File: config.mk
export PLATFORM = ihp-sg13g2
export DESIGN_NAME = rgb_pwm
export DESIGN_NICKNAME = d
export VERILOG_FILES = /design/src/rtl/rgb_pwm.sv
export SDC_FILE = /design/constraint.sdc
export NUM_CORES = 1
export LEC_CHECK = 0
export BUFFER_PORTS_ARGS = -buffer_cell sg13g2_buf_2
export CORE_ASPECT_RATIO = 0.6
export CORE_MARGIN = 18
export CORE_UTILIZATION = 30
export DETAILED_ROUTE_END_ITERATION = 10
export GPL_ROUTABILITY_DRIVEN = 1
export SETUP_SLACK_MARGIN = 0.05
export SYNTH_ARGS = -nofsm -noshare
export SYNTH_HDL_FRONTEND = slang
export SYNTH_SLANG_ARGS = --single-unit
File: constraint.sdc
create_clock -name clk -period 1.45 [get_ports clk]
set_input_delay 0.145 -clock clk [delete_from_list [all_inputs] [get_ports clk]]
set_output_delay 0.145 -clock clk [all_outputs]
set_load 0.005 [all_outputs]
File: src/rtl/rgb_pwm.sv
// rgb_pwm: three-channel LED PWM driven from a packed 24-bit colour word.
// A shared divider and 255-step phase counter define the period. Each
// channel latches its duty (optionally slew-limited) only at the period
// boundary, so a colour change can never produce a glitched period.

module rgb_pwm_ch #(
   parameter int SLEW   = 0,
   parameter int INVERT = 0
) (
   input  logic       clk,
   input  logic       rst,
   input  logic       boundary,
   input  logic [7:0] phase,
   input  logic [7:0] target,
   output logic [7:0] duty,
   output logic       pwm
);
   localparam logic INV = (INVERT != 0);

   logic [8:0] t9, d9, diff, step, slew9;
   logic [7:0] nxt;

   // Next duty: jump straight to target, or move toward it by at most SLEW.
   // 9-bit arithmetic keeps the intermediate from wrapping.
   always_comb begin
      t9    = {1'b0, target};
      d9    = {1'b0, duty};
      slew9 = 9'(SLEW);
      diff  = 9'd0;
      step  = 9'd0;
      nxt   = duty;
      if (SLEW == 0) begin
         nxt = target;
      end else if (t9 > d9) begin
         diff = t9 - d9;
         step = (diff > slew9) ? slew9 : diff;
         nxt  = 8'(d9 + step);
      end else if (t9 < d9) begin
         diff = d9 - t9;
         step = (diff > slew9) ? slew9 : diff;
         nxt  = 8'(d9 - step);
      end
   end

   // Duty register: only updated at the period boundary.
   always_ff @(posedge clk or posedge rst) begin
      if (rst)           duty <= 8'd0;
      else if (boundary) duty <= nxt;
   end

   // Registered output; phase tops out at 254 so duty 255 is solid on.
   always_ff @(posedge clk or posedge rst) begin
      if (rst) pwm <= INV;
      else     pwm <= (phase < duty) ^ INV;
   end
endmodule

module rgb_pwm #(
   parameter int CLK_DIV = 98,
   parameter int SLEW    = 0,
   parameter int INVERT  = 0
) (
   input  logic        clk,
   input  logic        rst,
   input  logic [23:0] data,
   output logic [2:0]  pwm,
   output logic [23:0] duty,
   output logic        period_start
);
   localparam int DW = (CLK_DIV > 1) ? $clog2(CLK_DIV) : 1;

   logic [DW-1:0] div_cnt;
   logic [7:0]    phase;
   logic          tick, boundary;

   assign tick     = (div_cnt == DW'(CLK_DIV - 1));
   assign boundary = tick && (phase == 8'd254);

   // Clock divider producing one tick every CLK_DIV cycles.
   always_ff @(posedge clk or posedge rst) begin
      if (rst)       div_cnt <= '0;
      else if (tick) div_cnt <= '0;
      else           div_cnt <= div_cnt + 1'b1;
   end

   // Phase counter 0..254, wrapping at the boundary.
   always_ff @(posedge clk or posedge rst) begin
      if (rst)           phase <= 8'd0;
      else if (boundary) phase <= 8'd0;
      else if (tick)     phase <= phase + 8'd1;
   end

   // Boundary pulse, aligned with phase 0 and the freshly loaded duties.
   always_ff @(posedge clk or posedge rst) begin
      if (rst) period_start <= 1'b0;
      else     period_start <= boundary;
   end

   for (genvar c = 0; c < 3; c++) begin : g_ch
      rgb_pwm_ch #(.SLEW(SLEW), .INVERT(INVERT)) u_ch (
         .clk      (clk),
         .rst      (rst),
         .boundary (boundary),
         .phase    (phase),
         .target   (data[8*c +: 8]),
         .duty     (duty[8*c +: 8]),
         .pwm      (pwm[c])
      );
   end
endmodule

* Yosys cells after proc, flatten, opt, wreduce, memory -nomap -nowiden
Cells that the tools add are included.
** Storage, ports and cells
- Flip-flop bits (word level) :: 43
- Latch bits :: 0
- Memory bits (writable) :: 0
- Bits in read-only memories :: 0
- Input bits :: 26
- Logic and storage cells :: 21
- Memories :: 0
** Operators by class
- Add/sub/neg operators :: 2
- Multipliers :: 0
- Divide/modulo/power cells :: 0
- Magnitude comparators :: 3
- Eq/ne operators :: 2
- Shift-type cells :: 0
- Mux-type cells :: 3
- Bitwise operators :: 0
- Reduce and logical (&&, ||, !) cells :: 2
** Operators with widths (count)
- $lt 8x8->1 :: 3
- $mux 8 :: 2
- $add 8x1->8 const B :: 1
- $eq 8x8->1 const B :: 1
- $add 7x1->7 const B :: 1
- $eq 7x7->1 const B :: 1
- $mux 7 :: 1
- $reduce_bool 2->1 :: 1
- $logic_and 1x1->1 :: 1

* Longest topological paths before layout
Gate-level depths: netlist (run 1).
- Depth in word-level cells :: 3
- Mapped depth :: 8
- Mapped depth without buffers :: 6

* By module
From an unflattened synthesis (run 1), not the netlist that was laid out.
** Second synthesis, totals
- Cells, all modules :: 215
- Area, all modules :: 3882.4 um^2
** By module, submodules not included
- rgb_pwm_ch :: times used 3, cells an instance 44, area an instance 810.9 um^2, sequential area each 440.9 um^2
- rgb_pwm :: times used 1, cells an instance 83, area an instance 1449.6 um^2, sequential area each 783.8 um^2

* Least setup slack after synthesis (run 1)
OpenSTA, ideal clock, no wires.
- Path type :: reg-to-reg
- From :: register div_cnt[1]
- To :: register g_ch[0].u_ch.duty[2]
- Library setup time :: 0.122 ns
- Arrival :: 1.103 ns
- Setup slack :: 0.225 ns
- Stages on the path, launching flop included :: 8
- Buffers on the path :: 2
- Path through :: dfrbpq_1 -> or2_1 -> nor4_2 -> and3_1 -> and4_1 -> buf_8 -> buf_16 -> o21ai_1
** Between the ends
- Word-level cells in the longest chain between the ends :: 2
** Ends and longest elaborated chain
- start: declaration :: RTL line 72 : logic [DW-1:0] div_cnt;
- start signal: assignment :: RTL line 83 : else div_cnt <= div_cnt + 1'b1;
- $eq 7x7->1 :: RTL line 76 : assign tick = (div_cnt == DW'(CLK_DIV - 1));
- $logic_and 1x1->1 :: RTL line 77 : assign boundary = tick && (phase == 8'd254);
- end signal: assignment :: RTL line 48 : else if (boundary) duty <= nxt;
- end: declaration :: RTL line 15 : output logic [7:0] duty,
Every way passes these cells.
A chain may end at the register's enable or synchronous reset.

* Worst setup path in the final report (run 1)
- From :: register phase[3]
- To :: register g_ch[2].u_ch.duty[1]
** Between the ends
- Word-level cells in the longest chain between the ends :: 2
** Ends and longest elaborated chain
- start: declaration :: RTL line 73 : logic [7:0] phase;
- start signal: assignment :: RTL line 90 : else if (tick) phase <= phase + 8'd1;
- $eq 8x8->1 :: RTL line 77
- $logic_and 1x1->1 :: RTL line 77
- end signal: assignment :: RTL line 48
- end: declaration :: RTL line 15
Every way passes these cells.

==> summary.md, run 1 <==
| Metric | Value |
|---|---|
| Syn Area/Cell | `18.42 um^2` |
| Reg2reg setup slack | `0.14 ns` |
| Critical path fanouts, max | `8` |
| Clk pin slew, worst setup/hold paths | `0.03 ns` |
| Slew HR | `90.06%` |
| Die X | `182.3 um` |
| GP Congestion | `0.5118` |
| Fin Clk Skew | `0.002901 ns` |
| First drt pass iteration count | `4` |
| Worst EP arrival | `1.37 ns` |
| WL Metal2 | `3705 um` |
| Max H-tree Level | `3` |
| Total grt overflow | `0` |
| Fill cell count | `778` |
| DPL Wire Length | `6174 um` |
| Vias per inst | `5.737` |
| Flop pwr share | `65.3%` |
| PwrDens | `520.0 mW/mm^2` |
| Post-synthesis cell count | `209` |
| CTS tree | `done` |
| Sw Share | `14.11%` |
| Critical path origin | `phase[3]` |
| Clk pwr share | `32.9%` |
| Residual DRC | `0` |
| Final setup margin | `0.1388 ns` |
| Initial antenna violation count | `0` |
| Finished Core Util | `37.43%` |
| Final Cycle Share | `90.43%` |
| N_taps | `0` |
| Critical path's slowest cell | `and4_2` |
| Reg2reg path depth | `5` |
| Unique cell type count in the Yosys netlist | `27` |
| Delay-heaviest family, CP | `simple AND/OR/NAND/NOR gates` |
| Initial drt markers | `82` |
| CTS Hold Bufs | `0` |
| Hold Crit Class | `in2reg` |
| Layout cell share with drive strength beyond 1 | `24.91%` |
| Min Clock Period, post-route | `1.311 ns` |
| Setup TNS | `0 ns` |
| Reg area | `0.002107 mm^2` |
| Post-route cell area | `0.004541 mm^2` |
| Min-delay src | `data[13]` |
| Longest Clk Path Bufs | `2` |
| Commonest cells after routing, fill and taps aside | `57 x buf_2, 43 x dfrbpq_1, 23 x inv_1, 23 x nand2_1, 22 x o21ai_1` |
| Vias in the first global route | `1,750` |
| FF-to-FF End | `g_ch[2].u_ch.duty[1]` |
| Rows | `22` |
| Die H | `123.8 um` |
| Worst path required time | `1.51 ns` |
| Pins Over Slew Limit | `0` |
| Final ANT Viol Nets | `0` |
| Achievable clock frequency | `762.6 MHz` |
| First-pass GRT wire length | `11,840 um` |
| Antenna diodes | `0` |
| CORE AREA | `0.01213 mm^2` |
| Post-synthesis sequential area ratio | `54.72%` |
| Maxcap violations | `0` |
| Setup violators final | `0` |
| Routed Metal3 length | `3999 um` |
| Logic pwr share | `1.8%` |
| Largest net degree at the start of global routing | `9` |
| PortBufs | `53` |
| Slew at the pin with the worst max-slew slack | `0.2492 ns` |
| Die footprint | `0.02255 mm^2` |
| Area of the multi-input gates | `0.001479 mm^2` |
| Root Buffer | `buf_8` |
| RSZ-0062 raised after global routing | `false` |
| Worst Path Buf+Inv | `1` |
| GRT Overall Usage | `4.796%` |
| Max-fanout violation count | `0` |
| Routed WL | `7741 um` |
| Cell Area, Synth | `0.003850 mm^2` |
| Initial Utilization | `31.73%` |
| DR vias | `1,612` |
| Hold Fails Final Rpt | `0` |
| YS warnings | `1` |
| Commonest non-fill, non-tap cell in the layout | `buf_2` |
| Crit path capture | `g_ch[2].u_ch.duty[1]` |
| Critical path depth | `5` |
| Worst setup path class | `reg2reg` |
| Switching pwr | `0.3331 mW` |
| Startpoint types | `flip-flop` |
| Drt wl/cell | `27.55 um` |
| Place WS | `0.1125 ns` |
| DP Area | `0.004298 mm^2` |
| Outcome | `finished, final reports clean` |
| Synth Register Bits | `43` |
| Area grow syn2layout | `17.95%` |
| Worst path cell trace | `and4_1 > and3_1 > and4_2 > buf_2 > mux2_1` |
| Leak | `496.5 nW` |
| Post-CTS setup buffers | `0` |
| Reg2reg start | `phase[3]` |
| I/O pin count | `54` |
| Worst-Skew Late Latency | `0.17 ns` |
| Wire length on Metal4 | `36 um` |
| Post-Synthesis Net Count | `235` |
| Crit-path max cell delay | `0.25 ns` |
| CTS Buf Count | `9` |
| Max IR drop VDD | `12.89 mV` |
| CP Capture Type | `flip-flop` |
| Final Net Count | `304` |
| CTS Sinks | `43` |
| Internal Pwr Total | `2.028 mW` |
==> synth_stat cells <==
| master | n | area share, % |
|---|---|---|
| mux2_1 | 15 | 7.1 |
| dfrbpq_1 | 43 | 55 |
| and2_1 | 4 | 0.94 |
| o21ai_1 | 22 | 5.2 |
| nand3_1 | 8 | 1.9 |
| and4_1 | 4 | 1.5 |
| buf_4 | 2 | 0.75 |
| xnor2_1 | 7 | 2.6 |
| nor4_2 | 1 | 0.57 |
| nor2_1 | 9 | 1.7 |
| nand2_1 | 23 | 4.3 |
| a21oi_1 | 2 | 0.47 |
| nand2b_1 | 14 | 3.3 |
| a221oi_1 | 3 | 1.1 |
| a22oi_1 | 8 | 2.3 |
| buf_2 | 2 | 0.47 |
| buf_1 | 4 | 0.75 |
| nand3b_1 | 6 | 2.0 |
| buf_8 | 2 | 1.2 |
| or2_1 | 1 | 0.24 |
| xor2_1 | 3 | 1.1 |
| and3_1 | 2 | 0.66 |
| nor2b_1 | 2 | 0.47 |
| nand4_1 | 2 | 0.57 |
| buf_16 | 1 | 1.2 |
| a21o_1 | 1 | 0.33 |
| inv_1 | 18 | 2.5 |
==> metrics by stage <==
step	instances	power [mW]	hold WS, ns
floorplan	209	1.567	0.2405
global placement	267	1.597	0.2858
detailed placement	267	1.598	0.2887
CTS	281	2.385	0.1235
global route	281	2.432	0.1316
finish	281	2.362	0.1316
==> cell type report <==
cell class                      instances  share of cell area [%]
Sequential cell                        43                   46.38
Multi-Input combinational cell        137                   32.56
Timing Repair Buffer                   69                   13.62
Clock buffer                            9                   4.674
Inverter                               18                   2.157
Clock inverter                          5                  0.5993
==> flip-flops by register name, indices dropped and copies added, names as in the netlist <==
signal	flops
period_start	1
phase	8
g_ch.u_ch.pwm	3
g_ch.u_ch.duty	24
div_cnt	7
==> worst min-delay path by stage <==
stage          depth (start not counted)              endpoint
3_5_place_dp                           1            div_cnt[6]
6_report                               3  g_ch[1].u_ch.duty[5]
4_1_cts                                3  g_ch[1].u_ch.duty[5]
3_3_place_gp                           1            div_cnt[2]
5_1_grt                                3  g_ch[1].u_ch.duty[5]
2_1_floorplan                          2  g_ch[0].u_ch.duty[2]
==> kinds of logic (layout without fill, tap and decap cells) <==
group / count (synthesis) / in the layout / synth area share [%]
AOI/OAI and AO/OA: 36 / 36 / 9.371
xor gates and xnor gates: 10 / 10 / 3.770
buffers and inverters: 29 / 101 / 6.928
DFF: 43 / 43 / 54.72
muxes: 15 / 15 / 7.069
and+or+nand+nor: 76 / 76 / 18.14
==> repair_timing <==
item,CTS,global route
resized for setup,0,2
endpoints found under the hold margin,0,0
setup endpoints to repair,0,21
==> per-layer routing <==
metal / part of all wire, % / track usage [%] / up-vias
Metal1: - / - / 887
Metal2: 48 / 10.59 / 716
Metal3: 52 / 8.771 / 9
Metal5: 0 / 0 / -
Metal4: 0.47 / 0 / 0
==> power groups by stage <==
stage,clock network [mW],logic (mW),registers [mW]
finish,0.777,0.0425,1.54
global route,0.844,0.0471,1.54
CTS,0.800,0.0435,1.54
detailed placement,0,0.0432,1.55
global placement,0,0.0419,1.55
floorplan,0,0.0110,1.56
==> worst register-to-register path, stage by stage (launching register included) <==
cell and delay, ns:
dfrbpq_1 0.23, and4_1 0.21, and3_1 0.15, and4_2 0.25, buf_2 0.17, mux2_1 0.18
Power figures use the tool's default switching activity.
==> run 2: changes to the inputs <==
--- a/config.mk
+++ b/config.mk
@@ -8,10 +8,13 @@
 export BUFFER_PORTS_ARGS = -buffer_cell sg13g2_buf_2
 export CORE_ASPECT_RATIO = 0.6
 export CORE_MARGIN = 18
-export CORE_UTILIZATION = 30
+export CORE_UTILIZATION = 50
 export DETAILED_ROUTE_END_ITERATION = 10
 export GPL_ROUTABILITY_DRIVEN = 1
+export PLACE_DENSITY = 0.76
 export SETUP_SLACK_MARGIN = 0.05
+export SKIP_LAST_GASP = 1
 export SYNTH_ARGS = -nofsm -noshare
 export SYNTH_HDL_FRONTEND = slang
 export SYNTH_SLANG_ARGS = --single-unit
+export TNS_END_PERCENT = 1
==> run 2 against run 1 <==
Design area shrank 1.4%. Global-route usage grew 2.0 points. Non-clock buffer count grew 3. Sequential share of layout area grew 0.64 points. Core utilization grew 24 points. Flip-flop and latch count is the same. Clock skew grew 0.0011 ns. Die area shrank 31%. Count of clock-buffer cells in the layout is the same. Total power shrank 12%. Worst setup slack lost 0.029 ns. Largest cell class unchanged. Largest power group unchanged.
==> summary.md, run 2 (synthesized netlist as in run 1, its figures left out) <==
| Metric | Value |
|---|---|
| RSZ-0062 raised after global routing | `true` |
| Final Net Count | `307 (+0.99%)` |
| Antenna diodes | `0 (unchanged)` |
| CTS tree | `done` |
| GP Congestion | `0.5179 (+1.2%)` |
| Initial antenna violation count | `0 (unchanged)` |
| Reg2reg start | `div_cnt[2]` |
| CP Capture Type | `flip-flop` |
| Logic pwr share | `2.0% (+0.2 points)` |
| Biggest regs | `g_ch.u_ch.duty x24, phase x8, div_cnt x7` |
| Pins Over Slew Limit | `0 (unchanged)` |
| Initial Utilization | `53.12% (+21 points)` |
| Internal Pwr Total | `1.794 mW (-12%)` |
| Clk pwr share | `24.2% (-8.7 points)` |
| Residual DRC | `0 (unchanged)` |
| Die X | `149.3 um (-18%)` |
| Min Clock Period, post-route | `1.341 ns (+0.02945 ns)` |
| DPL Wire Length | `5702 um (-7.7%)` |
| Total grt overflow | `0 (unchanged)` |
| Leak | `195.0 nW (-61%)` |
| GRT Overall Usage | `6.788% (+2.0 points)` |
| Slew HR | `91.78% (+1.7 points)` |
| Commonest cells after routing, fill and taps aside | `56 x buf_2, 43 x dfrbpq_1, 23 x inv_1, 23 x nand2_1, 22 x o21ai_1` |
| Flop pwr share | `73.8% (+8.5 points)` |
| Max-fanout violation count | `0 (unchanged)` |
| Commonest non-fill, non-tap cell in the layout | `buf_2` |
| Endpoint, Worst Hold | `g_ch[2].u_ch.duty[4]` |
| First drt pass iteration count | `4 (unchanged)` |
| Non-filler cells, final | `284 (+1.1%)` |
| Root Buffer | `buf_4` |
| PortBufs | `53 (unchanged)` |
| Hold Crit Class | `in2reg` |
| Max H-tree Level | `3 (unchanged)` |
| Critical path fanouts, max | `6 (-2)` |
| Max IR drop VDD | `4.361 mV (-66%)` |
| Worst-Skew Late Latency | `0.23 ns (+0.06 ns)` |
| Switching pwr | `0.2857 mW (-14%)` |
| Fill cell count | `390 (-50%)` |
| First-pass GRT wire length | `11,410 um (-3.6%)` |
| Reg2reg setup slack | `0.11 ns (-0.03 ns)` |
| I/O pin count | `54 (unchanged)` |
| Outcome | `finished, final reports clean` |
| Initial drt markers | `70 (-15%)` |
| Pwr Total | `2.080 mW (-12%)` |
| Maxcap violations | `0 (unchanged)` |
| Final ANT Viol Nets | `0 (unchanged)` |
| Vias per inst | `5.761 (+0.42%)` |
| N_taps | `0 (unchanged)` |
| Reg2reg path depth | `7 (+2)` |
| Sw Share | `13.73% (-0.37 points)` |
| Biggest register | `g_ch.u_ch.duty` |
| PwrDens | `464.3 mW/mm^2 (-11%)` |
| Vias in the first global route | `1,769 (+1.1%)` |
| Worst EP arrival | `1.45 ns (+0.08 ns)` |
| Achievable clock frequency | `745.9 MHz (-2.2%)` |
| Slew at the pin with the worst max-slew slack | `0.2062 ns (-0.04300 ns)` |
| Setup violators final | `0 (unchanged)` |
| Drt wl/cell | `25.04 um (-9.1%)` |
| Routed WL | `7112 um (-8.1%)` |
| Max reg flops | `24 (unchanged)` |
| Fin Clk Skew | `0.003997 ns (+0.001097 ns)` |
| Min-delay src | `data[20]` |
| Longest Clk Path Bufs | `2 (unchanged)` |
| Startpoint types | `flip-flop` |
| CORE AREA | `0.007249 mm^2 (-40%)` |
| Worst path required time | `1.56 ns (+0.05 ns)` |
| Die footprint | `0.01552 mm^2 (-31%)` |
| Layout cell share with drive strength beyond 1 | `23.59% (-1.3 points)` |
| Clk pin slew, worst setup/hold paths | `0.05 ns (+0.02 ns)` |
| CTS Sinks | `43 (unchanged)` |
| Die H | `104.0 um (-16%)` |
| Final Cycle Share | `92.46% (+2.0 points)` |
| FF-to-FF End | `phase[4]` |
| Worst setup path class | `reg2reg` |
| Area grow syn2layout | `16.35%` |
| Hold slack | `0.06998 ns (-0.06165 ns)` |
| Largest net degree at the start of global routing | `9 (unchanged)` |
| # placed instances | `270 (+1.1%)` |
| Hold Fails Final Rpt | `0 (unchanged)` |
| DR vias | `1,636 (+1.5%)` |
| Hold depth | `3 (unchanged)` |
| CTS Buf Count | `9 (unchanged)` |
| Rows | `17 (-23%)` |
-- run 2: how the worst max path moves through the flow --
| stage | from | to | slack [ns] | cells past startpoint |
|---|---|---|---|---|
| 2_1_floorplan | div_cnt[1] | g_ch[0].u_ch.duty[2] | 0.22 | 7 |
| 3_3_place_gp | phase[3] | g_ch[2].u_ch.duty[0] | 0.13 | 5 |
| 3_5_place_dp | phase[3] | g_ch[2].u_ch.duty[0] | 0.1 | 5 |
| 4_1_cts | phase[3] | g_ch[0].u_ch.duty[0] | 0.09 | 5 |
| 5_1_grt | div_cnt[1] | phase[4] | -0.01 | 7 |
| 6_report | div_cnt[2] | phase[4] | 0.11 | 7 |
-- run 2: repair_timing --
item,4_1_cts,5_1_grt
hold buffers,0,0
resized for setup,0,2
endpoints found under the setup margin,0,15
setup buffers,0,0
-- run 2: power groups by stage --
stage	Combinational, mW	Sequential [mW]	Clock (mW)
final	0.0416	1.54	0.502
after global routing	0.0459	1.53	0.559
after CTS	0.0418	1.54	0.511
after detailed placement	0.0416	1.56	0
after global placement	0.0415	1.56	0
after floorplan	0.0110	1.56	0
-- run 2: through the flow --
stage	area, um^2	setup slack, ns	utilization [%]	TNS, ns
floorplan	3850	0.2247	-	0
global placement	4318	0.1345	59.57	0
detailed placement	4318	0.09897	59.57	0
CTS	4476	0.08687	61.75	0
global route	4480	-0.01220	61.80	-0.01220
finish	4480	0.1093	61.80	0
-- run 2: cell type report --
class / instances / area, um^2 / area share (%)
Multi-Input combinational cell: 137 / 1477 / 32.97
Sequential cell: 43 / 2107 / 47.02
Timing Repair Buffer: 72 / 640.5 / 14.30
Clock buffer: 9 / 130.6 / 2.916
Inverter: 18 / 97.98 / 2.187
Clock inverter: 5 / 27.22 / 0.6075
-- run 2: metal layers --
layer / track usage, % / up-vias / part of all wire (%) / routed length, um
Metal3: 11.85 / 9 / 49 / 3516
Metal1: - / 894 / - / -
Metal2: 15.70 / 733 / 50 / 3561
Metal4: 0 / 0 / 0.48 / 34
Metal5: 0 / - / 0 / 0
-- run 2: worst max-delay path: stages, from the launching register on --
cell and delay, ns:
dfrbpq_1 0.20, or2_1 0.12, nor4_2 0.20, buf_2 0.17, and2_1 0.17, nand4_1 0.16, xnor2_1 0.13, nor2_1 0.07
==> run 3: changes to the inputs <==
--- a/config.mk
+++ b/config.mk
@@ -6,7 +6,6 @@
 export NUM_CORES = 1
 export LEC_CHECK = 0
 export BUFFER_PORTS_ARGS = -buffer_cell sg13g2_buf_2
-export CORE_ASPECT_RATIO = 0.6
 export CORE_MARGIN = 18
 export CORE_UTILIZATION = 50
 export DETAILED_ROUTE_END_ITERATION = 10
==> run 3 against run 2 <==
Sequential share of layout area down 0.15 points. Die area down 1.3%. Register-to-register slack better by 0.03 ns. Total power down 0.33%. Clock power down 1%. Flip-flop and latch count unchanged. Clock skew up 0.0014 ns.
==> summary.md, run 3 (synthesized netlist as in run 1, its figures left out) <==
| Metric | Value |
|---|---|
| Reg2reg setup slack | `0.14 ns (+0.03 ns)` |
| Worst-Skew Late Latency | `0.23 ns (about the same)` |
| Min-delay src | `data[18]` |
| Longest Clk Path Bufs | `2 (unchanged)` |
| FF-to-FF End | `g_ch[0].u_ch.duty[0]` |
| Area grow syn2layout | `16.92%` |
| Initial drt markers | `57 (-19%)` |
| Worst path required time | `1.56 ns (about the same)` |
| Initial antenna violation count | `0 (unchanged)` |
| Switching pwr | `0.2777 mW (-2.8%)` |
| Biggest regs | `g_ch.u_ch.duty x24, phase x8, div_cnt x7` |
| Min Clock Period, post-route | `1.314 ns (-0.02627 ns)` |
| RSZ-0062 raised after global routing | `true` |
| Global routing usage on Metal3 | `10.31% (-1.5 points)` |
| Startpoint types | `flip-flop` |
| Root Buffer | `buf_4` |
| Setup violators final | `0 (unchanged)` |
| Routed WL | `6930 um (-2.6%)` |
| DPL Wire Length | `5507 um (-3.4%)` |
| Layout cell share with drive strength beyond 1 | `26.95% (+3.4 points)` |
| Residual DRC | `0 (unchanged)` |
| Endpoint, Worst Hold | `g_ch[2].u_ch.duty[2]` |
| Max IR drop VDD | `4.386 mV (+0.58%)` |
| Max H-tree Level | `3 (unchanged)` |
| Final Cycle Share | `90.65% (-1.8 points)` |
| Busiest grt layer | `Metal2` |
| GRT Overall Usage | `6.630% (-0.16 points)` |
| Place WS | `0.1425 ns (+0.04354 ns)` |
| Worst setup path class | `reg2reg` |
| CTS Hold Bufs | `0 (unchanged)` |
| Setup TNS | `0 ns (unchanged)` |
| Reg2reg start | `phase[2]` |
| N_taps | `0 (unchanged)` |
| Antenna diodes | `0 (unchanged)` |
| Hold depth | `3 (unchanged)` |
| Vias in the first global route | `1,775 (+0.34%)` |
| Clk pin slew, worst setup/hold paths | `0.04 ns (about the same)` |
| Die H | `123.8 um (+19%)` |
| Max reg flops | `24 (unchanged)` |
| CP Capture Type | `flip-flop` |
| Fin Clk Skew | `0.005424 ns (+0.001426 ns)` |
| Outcome | `finished, final reports clean` |
| Logic pwr share | `2.0% (about the same)` |
| Slew HR | `91.34% (-0.44 points)` |
| Hold Fails Final Rpt | `0 (unchanged)` |
| Die footprint | `0.01531 mm^2 (-1.3%)` |
| Hold Crit Class | `in2reg` |
| Biggest register | `g_ch.u_ch.duty` |
| Commonest non-fill, non-tap cell in the layout | `buf_2` |
| Largest net degree at the start of global routing | `9 (unchanged)` |
| First drt pass iteration count | `4 (unchanged)` |
| Initial Utilization | `53.00% (-0.12 points)` |
| Flop pwr share | `74.1% (+0.3 points)` |
| Pins Over Slew Limit | `0 (unchanged)` |
| PortBufs | `53 (unchanged)` |
| Final ANT Viol Nets | `0 (unchanged)` |
| Slew at the pin with the worst max-slew slack | `0.2172 ns (+0.01105 ns)` |
| Final Net Count | `305 (-0.65%)` |
| Internal Pwr Total | `1.795 mW (about the same)` |
| Drt wl/cell | `24.57 um (-1.9%)` |
| Reg2reg path depth | `6 (-1)` |
| PwrDens | `460.6 mW/mm^2 (-0.81%)` |
| Post-CTS setup buffers | `0 (unchanged)` |
| Vias per inst | `5.794 (+0.59%)` |
| Clk pwr share | `23.9% (-0.3 points)` |
| Die X | `123.8 um (-17%)` |
| Max-fanout violation count | `0 (unchanged)` |
| Leak | `196.7 nW (+0.86%)` |
| Commonest cells after routing, fill and taps aside | `60 x buf_2, 41 x dfrbpq_1, 23 x inv_1, 23 x nand2_1, 22 x o21ai_1` |
| Sw Share | `13.39% (-0.34 points)` |
| Worst EP arrival | `1.43 ns (-0.02 ns)` |
| DR vias | `1,634 (-0.12%)` |
| Metal4 GRT Util | `0% (unchanged)` |
| CTS Buf Count | `9 (unchanged)` |
| CTS tree | `done` |
| CTS Sinks | `43 (unchanged)` |
| Final setup margin | `0.1356 ns (+0.02627 ns)` |
| Total grt overflow | `0 (unchanged)` |
| Metal2 Use GR | `17.06% (+1.4 points)` |
| First-pass GRT wire length | `11,250 um (-1.5%)` |
| Achievable clock frequency | `760.8 MHz (+2.0%)` |
| I/O pin count | `54 (unchanged)` |
| Critical path fanouts, max | `8 (+2)` |
| GP Congestion | `0.5039 (-2.7%)` |
| CORE AREA | `0.007265 mm^2 (+0.23%)` |
| Maxcap violations | `0 (unchanged)` |
| Rows | `22 (+5)` |
[run 3: through the flow]
step | cell area, um^2 | hold WS (ns) | utilization [%] | instances | total power [mW]
2_1_floorplan | 3850 | 0.2405 | - | 209 | 1.567
3_3_place_gp | 4336 | 0.2834 | 59.69 | 268 | 1.597
3_5_place_dp | 4336 | 0.2927 | 59.69 | 268 | 1.598
4_1_cts | 4494 | 0.06618 | 61.86 | 282 | 2.084
5_1_grt | 4502 | 0.05782 | 61.96 | 282 | 2.142
6_report | 4502 | 0.07396 | 61.96 | 282 | 2.073
[run 3: layout make-up]
class                      instances  area [um^2]
timing repair buffer              70        656.8
clock inverter                     5        27.22
inverter                          18        97.98
fill                             388         2763
sequential                        43         2110
multi-input combinational        137         1479
clock buffer                       9        130.6
[run 3: routing by layer]
metal	up-vias	wire (um)
Metal1	893	-
Metal4	0	90
Metal3	12	3019
Metal2	729	3820
Metal5	-	0
[run 3: power groups by stage]
stage	Combinational, mW	Clock, mW	Sequential [mW]
6_report	0.0420	0.495	1.54
4_1_cts	0.0427	0.505	1.54
3_3_place_gp	0.0415	0	1.56
5_1_grt	0.0469	0.561	1.53
3_5_place_dp	0.0426	0	1.56
2_1_floorplan	0.0110	0	1.56
[run 3: critical path, cell delays in order (launching register included)]
cell and delay, ns:
dfrbpq_1 0.23, and4_1 0.20, and3_1 0.14, and4_1 0.20, buf_8 0.10, buf_2 0.13
mux2_1 0.18
[run 3: worst max path at each step]
stage | startpoint | end | cells after the start
2_1_floorplan | div_cnt[1] | g_ch[0].u_ch.duty[2] | 7
3_3_place_gp | phase[3] | g_ch[0].u_ch.duty[1] | 6
3_5_place_dp | phase[3] | g_ch[0].u_ch.duty[0] | 6
4_1_cts | phase[3] | g_ch[0].u_ch.duty[0] | 6
5_1_grt | phase[1] | g_ch[0].u_ch.duty[1] | 6
6_report | phase[2] | g_ch[0].u_ch.duty[0] | 6
[run 3: what timing repair did]
action                     in CTS  in global routing
hold endpoints to repair        0                  0
setup endpoints to repair       0                 11
resized for setup               0                  4
